==> config.mk <==
export PLATFORM = ihp-sg13g2
export DESIGN_NAME = upscale_feeder
export DESIGN_NICKNAME = d
export VERILOG_FILES = /design/src/rtl/upscaler_pkg.sv /design/src/rtl/sync_fifo.sv /design/src/rtl/upscale_feeder.sv
export SDC_FILE = /design/constraint.sdc
export NUM_CORES = 1
export LEC_CHECK = 0
export BUFFER_PORTS_ARGS = -buffer_cell sg13g2_buf_1
export CORE_MARGIN = 25
export CORE_UTILIZATION = 47
export CTS_CLUSTER_DIAMETER = 80
export DETAILED_ROUTE_END_ITERATION = 10
export HOLD_SLACK_MARGIN = 0.03
export PLACE_DENSITY = 0.77
export SYNTH_ARGS = -nofsm -noshare
export SYNTH_HDL_FRONTEND = slang
export SYNTH_SLANG_ARGS = --single-unit
==> constraint.sdc <==
create_clock -name clk -period 2.7 [get_ports clk]
set_clock_uncertainty 0.05 [all_clocks]
set_input_delay 0.27 -clock clk [delete_from_list [all_inputs] [get_ports clk]]
set_output_delay 0.27 -clock clk [all_outputs]
set_load 0.05 [all_outputs]
==> src/rtl/upscaler_pkg.sv <==
// rtl/upscaler_pkg.sv - shared widths, frame defaults and emitter state encoding
package upscaler_pkg;
  localparam int PIX_W      = 24;
  localparam int DEF_IMG_W  = 384;
  localparam int DEF_IMG_H  = 216;
  localparam int DEF_REPEAT = 3;

  typedef enum logic {
    ST_IDLE = 1'b0,
    ST_EMIT = 1'b1
  } emit_state_e;

  // Counter width that never collapses to zero bits for a count of one.
  function automatic int cnt_w(input int n);
    return (n > 1) ? $clog2(n) : 1;
  endfunction
endpackage

==> src/rtl/sync_fifo.sv <==
// rtl/sync_fifo.sv - show-ahead single-clock FIFO, drops writes while full
module sync_fifo
  import upscaler_pkg::*;
#(
  parameter int WIDTH = 25,
  parameter int DEPTH = 4
) (
  input  logic             clk,
  input  logic             rst_n,
  input  logic             wr_en_i,
  input  logic [WIDTH-1:0] wr_data_i,
  input  logic             rd_en_i,
  output logic [WIDTH-1:0] rd_data_o,
  output logic             full_o,
  output logic             empty_o
);
  localparam int AW = cnt_w(DEPTH);

  logic [WIDTH-1:0] mem_q [DEPTH];
  logic [AW:0]      wr_ptr_q, wr_ptr_d;
  logic [AW:0]      rd_ptr_q, rd_ptr_d;
  logic             do_wr, do_rd;

  // Extra pointer bit distinguishes full from empty when the indices match.
  assign full_o  = (wr_ptr_q[AW] != rd_ptr_q[AW]) &&
                   (wr_ptr_q[AW-1:0] == rd_ptr_q[AW-1:0]);
  assign empty_o = (wr_ptr_q == rd_ptr_q);
  assign do_wr   = wr_en_i && !full_o;
  assign do_rd   = rd_en_i && !empty_o;
  assign rd_data_o = mem_q[rd_ptr_q[AW-1:0]];

  always_comb begin
    wr_ptr_d = wr_ptr_q;
    rd_ptr_d = rd_ptr_q;
    if (do_wr) wr_ptr_d = wr_ptr_q + (AW+1)'(1);
    if (do_rd) rd_ptr_d = rd_ptr_q + (AW+1)'(1);
  end

  always_ff @(posedge clk or negedge rst_n) begin
    if (!rst_n) begin
      wr_ptr_q <= '0;
      rd_ptr_q <= '0;
    end else begin
      wr_ptr_q <= wr_ptr_d;
      rd_ptr_q <= rd_ptr_d;
    end
  end

  always_ff @(posedge clk) begin
    if (do_wr) mem_q[wr_ptr_q[AW-1:0]] <= wr_data_i;
  end
endmodule

==> src/rtl/upscale_feeder.sv <==
// rtl/upscale_feeder.sv - buffers source pixels and holds each one for REPEAT
// cycles toward the upscaler, tracking frame position and stream errors
module upscale_feeder
  import upscaler_pkg::*;
#(
  parameter int IMG_W      = DEF_IMG_W,
  parameter int IMG_H      = DEF_IMG_H,
  parameter int REPEAT     = DEF_REPEAT,
  parameter int FIFO_DEPTH = 4
) (
  input  logic             clk,
  input  logic             rst_n,
  input  logic [PIX_W-1:0] s_pixel,
  input  logic             s_valid,
  input  logic             s_sof,
  output logic             s_ready,
  input  logic             err_clr,
  output logic [PIX_W-1:0] pixel_out,
  output logic             out_valid,
  output logic             out_sof,
  output logic             out_eol,
  output logic             out_eof,
  output logic [15:0]      frame_cnt,
  output logic             underrun_err,
  output logic             sof_err
);
  localparam int PH_W = cnt_w(REPEAT);
  localparam int CW   = cnt_w(IMG_W);
  localparam int RW   = cnt_w(IMG_H);
  localparam logic [PH_W-1:0] PH_LAST  = PH_W'(REPEAT - 1);
  localparam logic [CW-1:0]   COL_LAST = CW'(IMG_W - 1);
  localparam logic [RW-1:0]   ROW_LAST = RW'(IMG_H - 1);

  logic             fifo_full, fifo_empty, pop;
  logic [PIX_W:0]   fifo_rd;

  emit_state_e      state_q, state_d;
  logic [PH_W-1:0]  phase_q, phase_d;
  logic [CW-1:0]    col_q, col_d, adv_col;
  logic [RW-1:0]    row_q, row_d, adv_row;
  logic [PIX_W-1:0] pixel_q, pixel_d;
  logic             valid_q, valid_d;
  logic             sof_q, sof_d, eol_q, eol_d, eof_q, eof_d;
  logic [15:0]      frame_q, frame_d;
  logic             und_q, und_d, sof_err_q, sof_err_d;
  logic             last_ph, load, set_und, set_sof;

  // Ready depends only on FIFO occupancy, forced low while held in reset.
  assign s_ready = rst_n && !fifo_full;

  sync_fifo #(
    .WIDTH(PIX_W + 1),
    .DEPTH(FIFO_DEPTH)
  ) u_fifo (
    .clk      (clk),
    .rst_n    (rst_n),
    .wr_en_i  (s_valid),
    .wr_data_i({s_sof, s_pixel}),
    .rd_en_i  (pop),
    .rd_data_o(fifo_rd),
    .full_o   (fifo_full),
    .empty_o  (fifo_empty)
  );

  always_comb begin
    state_d = state_q;
    phase_d = phase_q;
    col_d   = col_q;
    row_d   = row_q;
    pixel_d = pixel_q;
    pop     = 1'b0;
    set_und = 1'b0;
    set_sof = 1'b0;

    last_ph = (state_q == ST_EMIT) && (phase_q == PH_LAST);
    load    = !fifo_empty && ((state_q == ST_IDLE) || last_ph);

    if (col_q == COL_LAST) begin
      adv_col = '0;
      adv_row = (row_q == ROW_LAST) ? '0 : row_q + RW'(1);
    end else begin
      adv_col = col_q + CW'(1);
      adv_row = row_q;
    end

    case (state_q)
      ST_IDLE: begin
        if (load) state_d = ST_EMIT;
      end
      ST_EMIT: begin
        if (last_ph) begin
          col_d = adv_col;
          row_d = adv_row;
          if (!load) begin
            state_d = ST_IDLE;
            set_und = (adv_col != '0);
          end
        end else begin
          phase_d = phase_q + PH_W'(1);
        end
      end
      default: state_d = ST_IDLE;
    endcase

    if (load) begin
      pop     = 1'b1;
      phase_d = '0;
      pixel_d = fifo_rd[PIX_W-1:0];
      // A tagged start-of-frame pixel always lands at (0,0).
      if (fifo_rd[PIX_W] && ((col_d != '0) || (row_d != '0))) begin
        col_d   = '0;
        row_d   = '0;
        set_sof = 1'b1;
      end
    end

    valid_d   = (state_d == ST_EMIT);
    sof_d     = valid_d && (phase_d == '0) && (col_d == '0) && (row_d == '0);
    eol_d     = valid_d && (phase_d == PH_LAST) && (col_d == COL_LAST);
    eof_d     = eol_d && (row_d == ROW_LAST);
    frame_d   = frame_q + 16'(eof_d);
    und_d     = set_und ? 1'b1 : (err_clr ? 1'b0 : und_q);
    sof_err_d = set_sof ? 1'b1 : (err_clr ? 1'b0 : sof_err_q);
  end

  always_ff @(posedge clk or negedge rst_n) begin
    if (!rst_n) begin
      state_q   <= ST_IDLE;
      phase_q   <= '0;
      col_q     <= '0;
      row_q     <= '0;
      pixel_q   <= '0;
      valid_q   <= 1'b0;
      sof_q     <= 1'b0;
      eol_q     <= 1'b0;
      eof_q     <= 1'b0;
      frame_q   <= '0;
      und_q     <= 1'b0;
      sof_err_q <= 1'b0;
    end else begin
      state_q   <= state_d;
      phase_q   <= phase_d;
      col_q     <= col_d;
      row_q     <= row_d;
      pixel_q   <= pixel_d;
      valid_q   <= valid_d;
      sof_q     <= sof_d;
      eol_q     <= eol_d;
      eof_q     <= eof_d;
      frame_q   <= frame_d;
      und_q     <= und_d;
      sof_err_q <= sof_err_d;
    end
  end

  assign pixel_out    = pixel_q;
  assign out_valid    = valid_q;
  assign out_sof      = sof_q;
  assign out_eol      = eol_q;
  assign out_eof      = eof_q;
  assign frame_cnt    = frame_q;
  assign underrun_err = und_q;
  assign sof_err      = sof_err_q;
endmodule

==> impl_metrics.yaml, run 1 <==
grt:
  grt_usage_pct: 6.479
  grt_antenna_before_repair: 0
  grt_pass1_wl_um: 37740
  busiest_layer: "Metal2"
  grt_pass1_vias: 5301
  use_metal3_pct: 9.663
  grt_max_degree: 17
  overflow: 0
  use_metal4_pct: 0.03434
  metal2_usage_pct: 17.00
power_and_ir_drop:
  seqPwrFrac_pct: 50.5
  pwr-share-clk_pct: 24.6
  combPwrFrac_pct: 24.9
  switching_share_pct: 23.24
  vdd_drop_max_v: 0.006687
  p_per_area_nw_per_um2: 620.4
  internal_power_w: 0.008086
  p_sw_w: 0.002449
  power_leakage_nw: 899.0
run_status:
  violations: "max-fanout violations"
  status: "finished, violations left"
sta:
  slew_headroom_pct: 78.42
  whs_ns: 0.05927
  fin_crit_ns: 2.193
  slew_viol_final: 0
  worst_pin_slew_ns: 0.5411
  setup-tns-final_ns: 0
  drv_fanout: 1
  worst_slack_ns: 0.5071
  rsz0062_at_grt: "false"
  period_share_pct: 81.22
  finalHoldViolCount: 0
  timing.fmax_mhz: 456.0
  setup-violations-final: 0
route:
  avgRoutedWirePerCell_um: 29.89
  totalWireLength_um: 24570
  drt_iter0_markers: 282
  drc: 0
  first_pass_iters: 4
  via_per_inst: 6.128
  ant_nets: 0
  vias: 5037
setup_path:
  crit_arrival_ns: 2.38
  critPathMaxStageDelay_ns: 0.38
  endpoint_kind: "register"
  path_class: "reg -> reg"
  path_cells: "nand3_1 -> nor3_2 -> buf_1 -> nand4_1 -> a221oi_1 -> nand4_1 -> nor3_1 -> xor2_1"
  crit_top_cell: "nand4_1"
  crit_required_ns: 2.89
  cpMaxStageDelayCell: "nand4_1"
  cp_max_fo: 7
  start_kind: "register"
placed_design:
  pre_cts_ws_ns: 0.5397
  dp_hpwl_um: 18240
  place_area_sq_um: 15420
  numPortBuffers: 75
  gp_congestion: 0.5096
cells_and_area:
  design_area_sq_um: 16980
  drive_above_1_share_pct: 6.569
  final_core_util_pct: 57.62
  nNetsFinal: 842
  area_growth_pct: 19.63
  fillers: 1475
  insertedDiodeCount: 0
logic_synthesis:
  synth_top_area_cell: "dfrbpq_1"
  syn_avg_cell_area_sq_um: 24.23
  yosysSeqAreaShare_pct: 59.01
  ys_ff_latch: 171
  yosysWarnings: 1
  yosys.area.top_type_share_pct: 59.01
  synth.area.top_cells: "dfrbpq_1 59%, mux2_1 16%, mux4_1 6.7%, xnor2_1 2.2%, xor2_1 1.7%"
  yosysUniqueCellTypes: 34
  syn_inst: 586
  mappedNetlistArea_sq_um: 14200
floorplan:
  fp-row-count: 45
  die_h_um: 223.8
  fp.dieW_um: 223.8
  initial_core_util_pct: 48.16
  io_pins: 76
  die-area_sq_um: 50080
  core_sq_um: 29470
  taps: 0
cts:
  clockBufferDepth: 3
  cts-buffers-inserted: 49
  cts_tree: "built"
  htree_num_levels: 5
  cts-resized-gates: 0
  postCtsSetupRepairBufs: 0
  cts_sinks: 171
  insertion_delay_ns: 0.37
  cts_hold_buffers: 0
  cts-root-buf: "buf_8"
  clkSlewWorstSetupHoldPaths_ns: 0.03
hold_path:
  hold_path_class: "in -> reg"
run:
  maxCapViolations: 0
[layer usage]
layer / up-vias / wire length (um)
Metal1: 2613 / -
Metal2: 2320 / 13850
Metal3: 100 / 10260
Metal4: 4 / 446
Metal5: - / 20
[cells in the mapped netlist (all sizes together)]
master / instances
mux4: 25
or3: 6
nor2: 30
or2: 4
xnor2: 22
a21o: 1
or4: 2
o21ai: 13
nand2b: 7
nand4: 9
dfrbpq: 171
a22oi: 1
and3: 4
and2: 4
nand2: 26
mux2: 125
nand3b: 5
nand3: 15
nor3: 14
xor2: 17
a221oi: 4
inv: 15
tiehi: 1
a21oi: 5
and4: 2
nor2b: 3
buf: 44
nor4: 11
[cell usage in the layout (no fill, tap or decap), drive strengths merged, types with 3 or more instances in the layout]
cell and instances:
nor3 14, nor2 30, and3 4, and2 4, nand4 9, mux2 125
a21oi 5, o21ai 13, nand3 15, buf 170, or2 4, tiehi 100
inv 26, dfrbpq 171, a221oi 4, nand2b 7, xor2 17, nand2 26
xnor2 22, or3 6, mux4 25, nor2b 3, nor4 11, nand3b 5
[metrics by stage]
| step | instances | total power, W |
|---|---|---|
| CTS | 822 | 0.01061 |
| global route | 822 | 0.01095 |
| detailed placement | 762 | 0.007986 |
| finish | 822 | 0.01054 |
| global placement | 762 | 0.007875 |
| floorplan | 685 | 0.007353 |
[path summary, 6_finish.rpt]
check                                end          start  slack (ns)  depth (start not counted)
max in group asynchronous   pixel_out[2]          rst_n        1.66                          4
setup reg to reg            frame_cnt[2]       col_q[2]        0.51                          8
hold / removal              underrun_err        err_clr        0.06                          3
setup / recovery            frame_cnt[2]       col_q[2]        0.51                          8
min in group asynchronous      out_valid          rst_n        0.19                          1
hold reg to reg            frame_cnt[15]  frame_cnt[15]        0.23                          1
[power by group through the flow]
stage / combinational, W / sequential [W] / clock (W)
floorplan: 0.00189 / 0.00547 / 0
global placement: 0.00257 / 0.00531 / 0
detailed placement: 0.00264 / 0.00535 / 0
CTS: 0.00266 / 0.00533 / 0.00262
global route: 0.00281 / 0.00541 / 0.00273
finish: 0.00262 / 0.00532 / 0.00259
[kinds of logic after synthesis]
group / share of synthesized area [%]
AOI/OAI and AO/OA: 1.725
muxes: 22.69
DFF: 59.01
and+or+nand+nor: 9.266
xor gates and xnor gates: 3.988
other: 0.05112
buffers and inverters: 3.272
[sequential cells by signal, summed over array words and instances (netlist names), 2 cells and up]
register	count
u_fifo.rd_ptr_q	3
u_fifo.wr_ptr_q	3
pixel_out	24
row_q	8
u_fifo.mem_q	100
frame_cnt	16
phase_q	2
col_q	9
[worst max-delay path, delay by kind of cell (launching register included)]
family,cells,cell delay (ns)
xor+xnor,1,0.15
compound gates,1,0.25
flops,1,0.25
simple gates,5,1.16
buf+inv,1,0.19
[final cells by class]
class                   instances  area (sq um)  share of cell area [%]
clock inverters                11         59.88                  0.3526
clock buffers                  49          1504                   8.857
repair buffers                121         885.4                   5.214
tie cells                     100         725.8                   4.274
inverters                      15         83.46                  0.4915
multi-input cells             355          5347                   31.49
flip-flops and latches        171          8377                   49.33
Power figures use the tool's default switching activity.
==> run 2: changes to the inputs <==
==> constraint.sdc (replaced) <==
create_clock -name clk -period 2.2 [get_ports clk]
set_clock_uncertainty 0.05 [all_clocks]
set_input_delay 0.22 -clock clk [delete_from_list [all_inputs] [get_ports clk]]
set_output_delay 0.22 -clock clk [all_outputs]
set_load 0.05 [all_outputs]
==> impl_metrics.yaml, run 2 (synthesized netlist as in run 1, its figures left out) <==
route:
  avgRoutedWirePerCell_um: 29.23
  drt_iter0_markers: 230
  totalWireLength_um: 25080
  metal4_wirelength_um: 271
  via_per_inst: 5.973
  wl_metal3_um: 11040
  ant_nets: 0
  first_pass_iters: 4
  metal2_length_um: 13770
  vias: 5125
  drc: 0
cells_and_area:
  nNetsFinal: 878
  mostFrequentLayoutCells: "171 x dfrbpq_1, 130 x buf_1, 125 x mux2_1"
  final_common_cell: "dfrbpq_1"
  final_core_util_pct: 59.26
  fillers: 1413
  design_area_sq_um: 17470
  insertedDiodeCount: 0
  largest_reg_flops: 100
  area_growth_pct: 23.03
  drive_above_1_share_pct: 6.527
grt:
  overflow: 0
  grt_usage_pct: 6.726
  grt_pass1_wl_um: 39390
  grt_max_degree: 17
  grt_pass1_vias: 5654
  metal2_usage_pct: 16.98
  use_metal4_pct: 0
  busiest_layer: "Metal2"
  use_metal3_pct: 10.58
  grt_antenna_before_repair: 0
power_and_ir_drop:
  p_per_area_nw_per_um2: 741.2
  finalPower_w: 0.01295
  power_leakage_nw: 886.7
  internal_power_w: 0.009948
  switching_share_pct: 23.15
  seqPwrFrac_pct: 50.2
  pwr-share-clk_pct: 24.5
  vdd_drop_max_v: 0.01428
  p_sw_w: 0.002997
  combPwrFrac_pct: 25.4
floorplan:
  io_pins: 76
  fp.dieW_um: 223.8
  core_sq_um: 29470
  taps: 0
  initial_core_util_pct: 48.16
  die_h_um: 223.8
  die-area_sq_um: 50080
  fp-row-count: 45
setup_path:
  crit_required_ns: 2.39
  cp_max_fo: 8
  rr_worst_depth: 9
  crit_arrival_ns: 2.20
  cp.depth: 9
  r2r_end: "frame_cnt[2]"
  cpMaxStageDelayCell: "dfrbpq_1"
  path_class: "reg -> reg"
  endpoint_kind: "register"
  crit_end: "frame_cnt[2]"
  critPathMaxStageDelay_ns: 0.25
  rr_startpoint: "out_valid"
  start_kind: "register"
  crit_top_cell: "xor2_1"
  crit_buf_inv: 2
  path_cells: "nand3b_1 -> buf_1 -> nor2_1 -> xor2_1 -> and3_1 -> nand4_1 -> buf_2 -> nor3_1 -> xor2_1"
  reg2reg_setup_slack_ns: 0.19
  cp_top_family: "simple AND/OR/NAND/NOR gates"
  worstSetupStartpoint: "out_valid"
sta:
  period_share_pct: 91.29
  fin_crit_ns: 2.008
  setup-violations-final: 0
  setup-tns-final_ns: 0
  rsz0062_at_grt: "false"
  slew_headroom_pct: 82.07
  worst_pin_slew_ns: 0.4496
  drv_fanout: 1
  finalHoldViolCount: 0
  worst_slack_ns: 0.1916
  timing.fmax_mhz: 497.9
  slew_viol_final: 0
cts:
  cts-root-buf: "buf_8"
  cts-resized-gates: 0
  insertion_delay_ns: 0.37
  clkSlewWorstSetupHoldPaths_ns: 0.03
  clockBufferDepth: 3
  cts-buffers-inserted: 49
  cts_tree: "built"
  htree_num_levels: 5
  cts_sinks: 171
placed_design:
  numPortBuffers: 75
  pre_cts_ws_ns: 0.1414
  gp_congestion: 0.5075
  dp_hpwl_um: 18360
  place_area_sq_um: 15470
run:
  maxCapViolations: 0
run_status:
  violations: "max-fanout violations"
  status: "finished, violations left"
hold_path:
  hold_path_class: "in -> reg"
[run 2: cell types whose count changed in the layout (fill, tap and decap cells not counted)]
cell and delta:
buf_2 +2, buf_1 +10, dlygate4sd3_1 +24
[run 2: what timing repair did]
item,CTS,global route
hold endpoints to repair,71,0
setup buffers,0,4
hold buffers,24,0
endpoints found under the setup margin,0,10
[run 2: power groups by stage]
stage / logic [W] / clock network (W) / registers (W)
2_1_floorplan: 0.00232 / 0 / 0.00671
3_3_place_gp: 0.00319 / 0 / 0.00646
3_5_place_dp: 0.00327 / 0 / 0.00653
4_1_cts: 0.00332 / 0.00321 / 0.00651
5_1_grt: 0.00353 / 0.00335 / 0.00660
6_report: 0.00328 / 0.00317 / 0.00649
[run 2: area by class of cell]
class                           count  area (sq um)  share of cell area (%)
Clock buffer                       49          1504                   8.612
Clock inverter                     11         59.88                  0.3428
Inverter                           15         83.46                  0.4779
Multi-Input combinational cell    355          5347                   30.62
Sequential cell                   171          8377                   47.96
Tie cell                          100         725.8                   4.155
Timing Repair Buffer              157          1368                   7.833
[run 2: metal layers]
layer	up-vias	share of wire, %
Metal1	2688	-
Metal2	2361	55
Metal3	74	44
Metal4	2	1.1
Metal5	-	0.028
[run 2: through the flow]
| stage | hold WS (ns) | cells |
|---|---|---|
| after floorplan | 0.2183 | 685 |
| after global placement | 0.2186 | 770 |
| after detailed placement | 0.2300 | 770 |
| after CTS | 0.03313 | 854 |
| after global routing | 0.03592 | 858 |
| final | 0.05136 | 858 |
[run 2: how the worst min path moves through the flow]
stage	startpoint	end	slack, ns	depth (start not counted)
2_1_floorplan	u_fifo.rd_ptr_q[2]	u_fifo.rd_ptr_q[2]	0.22	1
3_3_place_gp	frame_cnt[15]	frame_cnt[15]	0.22	1
3_5_place_dp	frame_cnt[9]	frame_cnt[9]	0.23	1
4_1_cts	s_pixel[5]	u_fifo.mem_q[3][5]	0.03	2
5_1_grt	s_pixel[18]	u_fifo.mem_q[0][18]	0.04	2
6_report	s_pixel[5]	u_fifo.mem_q[3][5]	0.05	2
==> run 3: changes to the inputs <==
--- a/config.mk
+++ b/config.mk
@@ -12,6 +12,7 @@
 export DETAILED_ROUTE_END_ITERATION = 10
 export HOLD_SLACK_MARGIN = 0.03
 export PLACE_DENSITY = 0.77
+export RECOVER_POWER = 25
 export SYNTH_ARGS = -nofsm -noshare
 export SYNTH_HDL_FRONTEND = slang
 export SYNTH_SLANG_ARGS = --single-unit
==> impl_metrics.yaml, run 3 (synthesized netlist as in run 1, its figures left out) <==
setup_path:
  path_class: "reg -> reg"
  endpoint_kind: "register"
  crit_arrival_ns: 2.20
  start_kind: "register"
  crit_required_ns: 2.39
  cp_max_fo: 8
sta:
  period_share_pct: 91.29
  setup-violations-final: 0
  rsz0062_at_grt: "false"
  fin_crit_ns: 2.008
  drv_fanout: 1
  timing.fmax_mhz: 497.9
  finalHoldViolCount: 0
  slew_headroom_pct: 82.07
  worst_slack_ns: 0.1916
  worst_pin_slew_ns: 0.4496
  slew_viol_final: 0
  setup-tns-final_ns: 0
cells_and_area:
  insertedDiodeCount: 0
  seq_area_sq_um: 8377
  largest_reg_flops: 100
  area_growth_pct: 22.98
  final_common_cell: "dfrbpq_1"
  mostFrequentLayoutCells: "171 x dfrbpq_1, 130 x buf_1, 125 x mux2_1"
  multi_input_area_sq_um: 5340
  nNetsFinal: 878
  fillers: 1413
  drive_above_1_share_pct: 6.410
floorplan:
  initial_core_util_pct: 48.16
  fp.dieW_um: 223.8
  die-area_sq_um: 50080
  taps: 0
  core_sq_um: 29470
  die_h_um: 223.8
  io_pins: 76
  fp-row-count: 45
cts:
  clockBufferDepth: 3
  clkSlewWorstSetupHoldPaths_ns: 0.03
  cts-resized-gates: 0
  cts_tree: "built"
  htree_num_levels: 5
  insertion_delay_ns: 0.37
  cts-root-buf: "buf_8"
  cts_sinks: 171
  cts-buffers-inserted: 49
placed_design:
  numPortBuffers: 75
  dp_hpwl_um: 18360
  pre_cts_ws_ns: 0.1414
  gp_congestion: 0.5075
grt:
  grt_antenna_before_repair: 0
  grt_pass1_vias: 5654
  grt_pass1_wl_um: 39390
  grt_max_degree: 17
  overflow: 0
  grt_usage_pct: 6.726
route:
  wl_metal3_um: 11030
  via_per_inst: 5.970
  totalWireLength_um: 25080
  avgRoutedWirePerCell_um: 29.23
  metal4_wirelength_um: 271
  drc: 0
  top_layer_used: "Metal5"
  drt_iter0_markers: 228
  ant_nets: 0
  vias: 5122
  first_pass_iters: 4
  metal2_length_um: 13770
hold_path:
  hold_path_class: "in -> reg"
run_status:
  violations: "max-fanout violations"
  status: "finished, violations left"
power_and_ir_drop:
  p_per_area_nw_per_um2: 741.1
  power_leakage_nw: 887.0
  vdd_drop_max_v: 0.01428
run:
  maxCapViolations: 0
-- run 3: cell count changes in the layout (fill, tap and decap cells not counted) --
cell | previous run | this run
nor3_1 | 12 | 13
nor3_2 | 2 | 1
-- run 3: worst paths after layout --
kind	start	to	slack, ns	cells after the start
setup reg to reg	out_valid	frame_cnt[2]	0.19	9
hold reg to reg	frame_cnt[9]	frame_cnt[9]	0.23	1
setup / recovery	out_valid	frame_cnt[2]	0.19	9
max in group asynchronous	rst_n	pixel_out[7]	1.33	3
hold / removal	s_pixel[5]	u_fifo.mem_q[3][5]	0.05	2
min in group asynchronous	rst_n	col_q[0]	0.15	1
-- run 3: cell type report --
cell class / instances / share of cell area, %
Multi-Input combinational cell: 355 / 30.59
Sequential cell: 171 / 47.98
Tie cell: 100 / 4.157
Clock buffer: 49 / 8.616
Clock inverter: 11 / 0.3430
Timing Repair Buffer: 157 / 7.836
Inverter: 15 / 0.4781
-- run 3: critical path, stage by stage, from the launching register on --
cell and delay, ns:
dfrbpq_1 0.25, nand3b_1 0.23, buf_1 0.20, nor2_1 0.22
xor2_1 0.19, and3_1 0.16, nand4_1 0.20, buf_2 0.15
nor3_1 0.11, xor2_1 0.12
-- run 3: stage by stage --
stage               hold WS, ns  total power [W]  area, sq um  util, %  instances
floorplan                0.2183         0.009024        14910        -        685
global placement         0.2186         0.009656        15470    52.49        770
detailed placement       0.2300         0.009797        15470    52.49        770
CTS                     0.03313          0.01304        17430    59.13        854
global route            0.03592          0.01347        17460    59.23        858
finish                  0.05138          0.01294        17460    59.23        858
-- run 3: repair_timing --
item,CTS,global route
endpoints found under the hold margin,71,0
setup buffers,0,4
setup endpoints to repair,0,10
hold buffers,24,0
-- run 3: power by group --
part	switching, W	internal, W
clock	0.00100	0.00217
combinational	0.00150	0.00177
sequential	0.000493	0.00600
total	0.00299	0.00995
-- run 3: layer usage --
metal   GRT usage, %  vias to the layer above
Metal5             0                        -
Metal4             0                        2
Metal3         10.58                       74
Metal2         16.98                     2359
Metal1             -                     2687
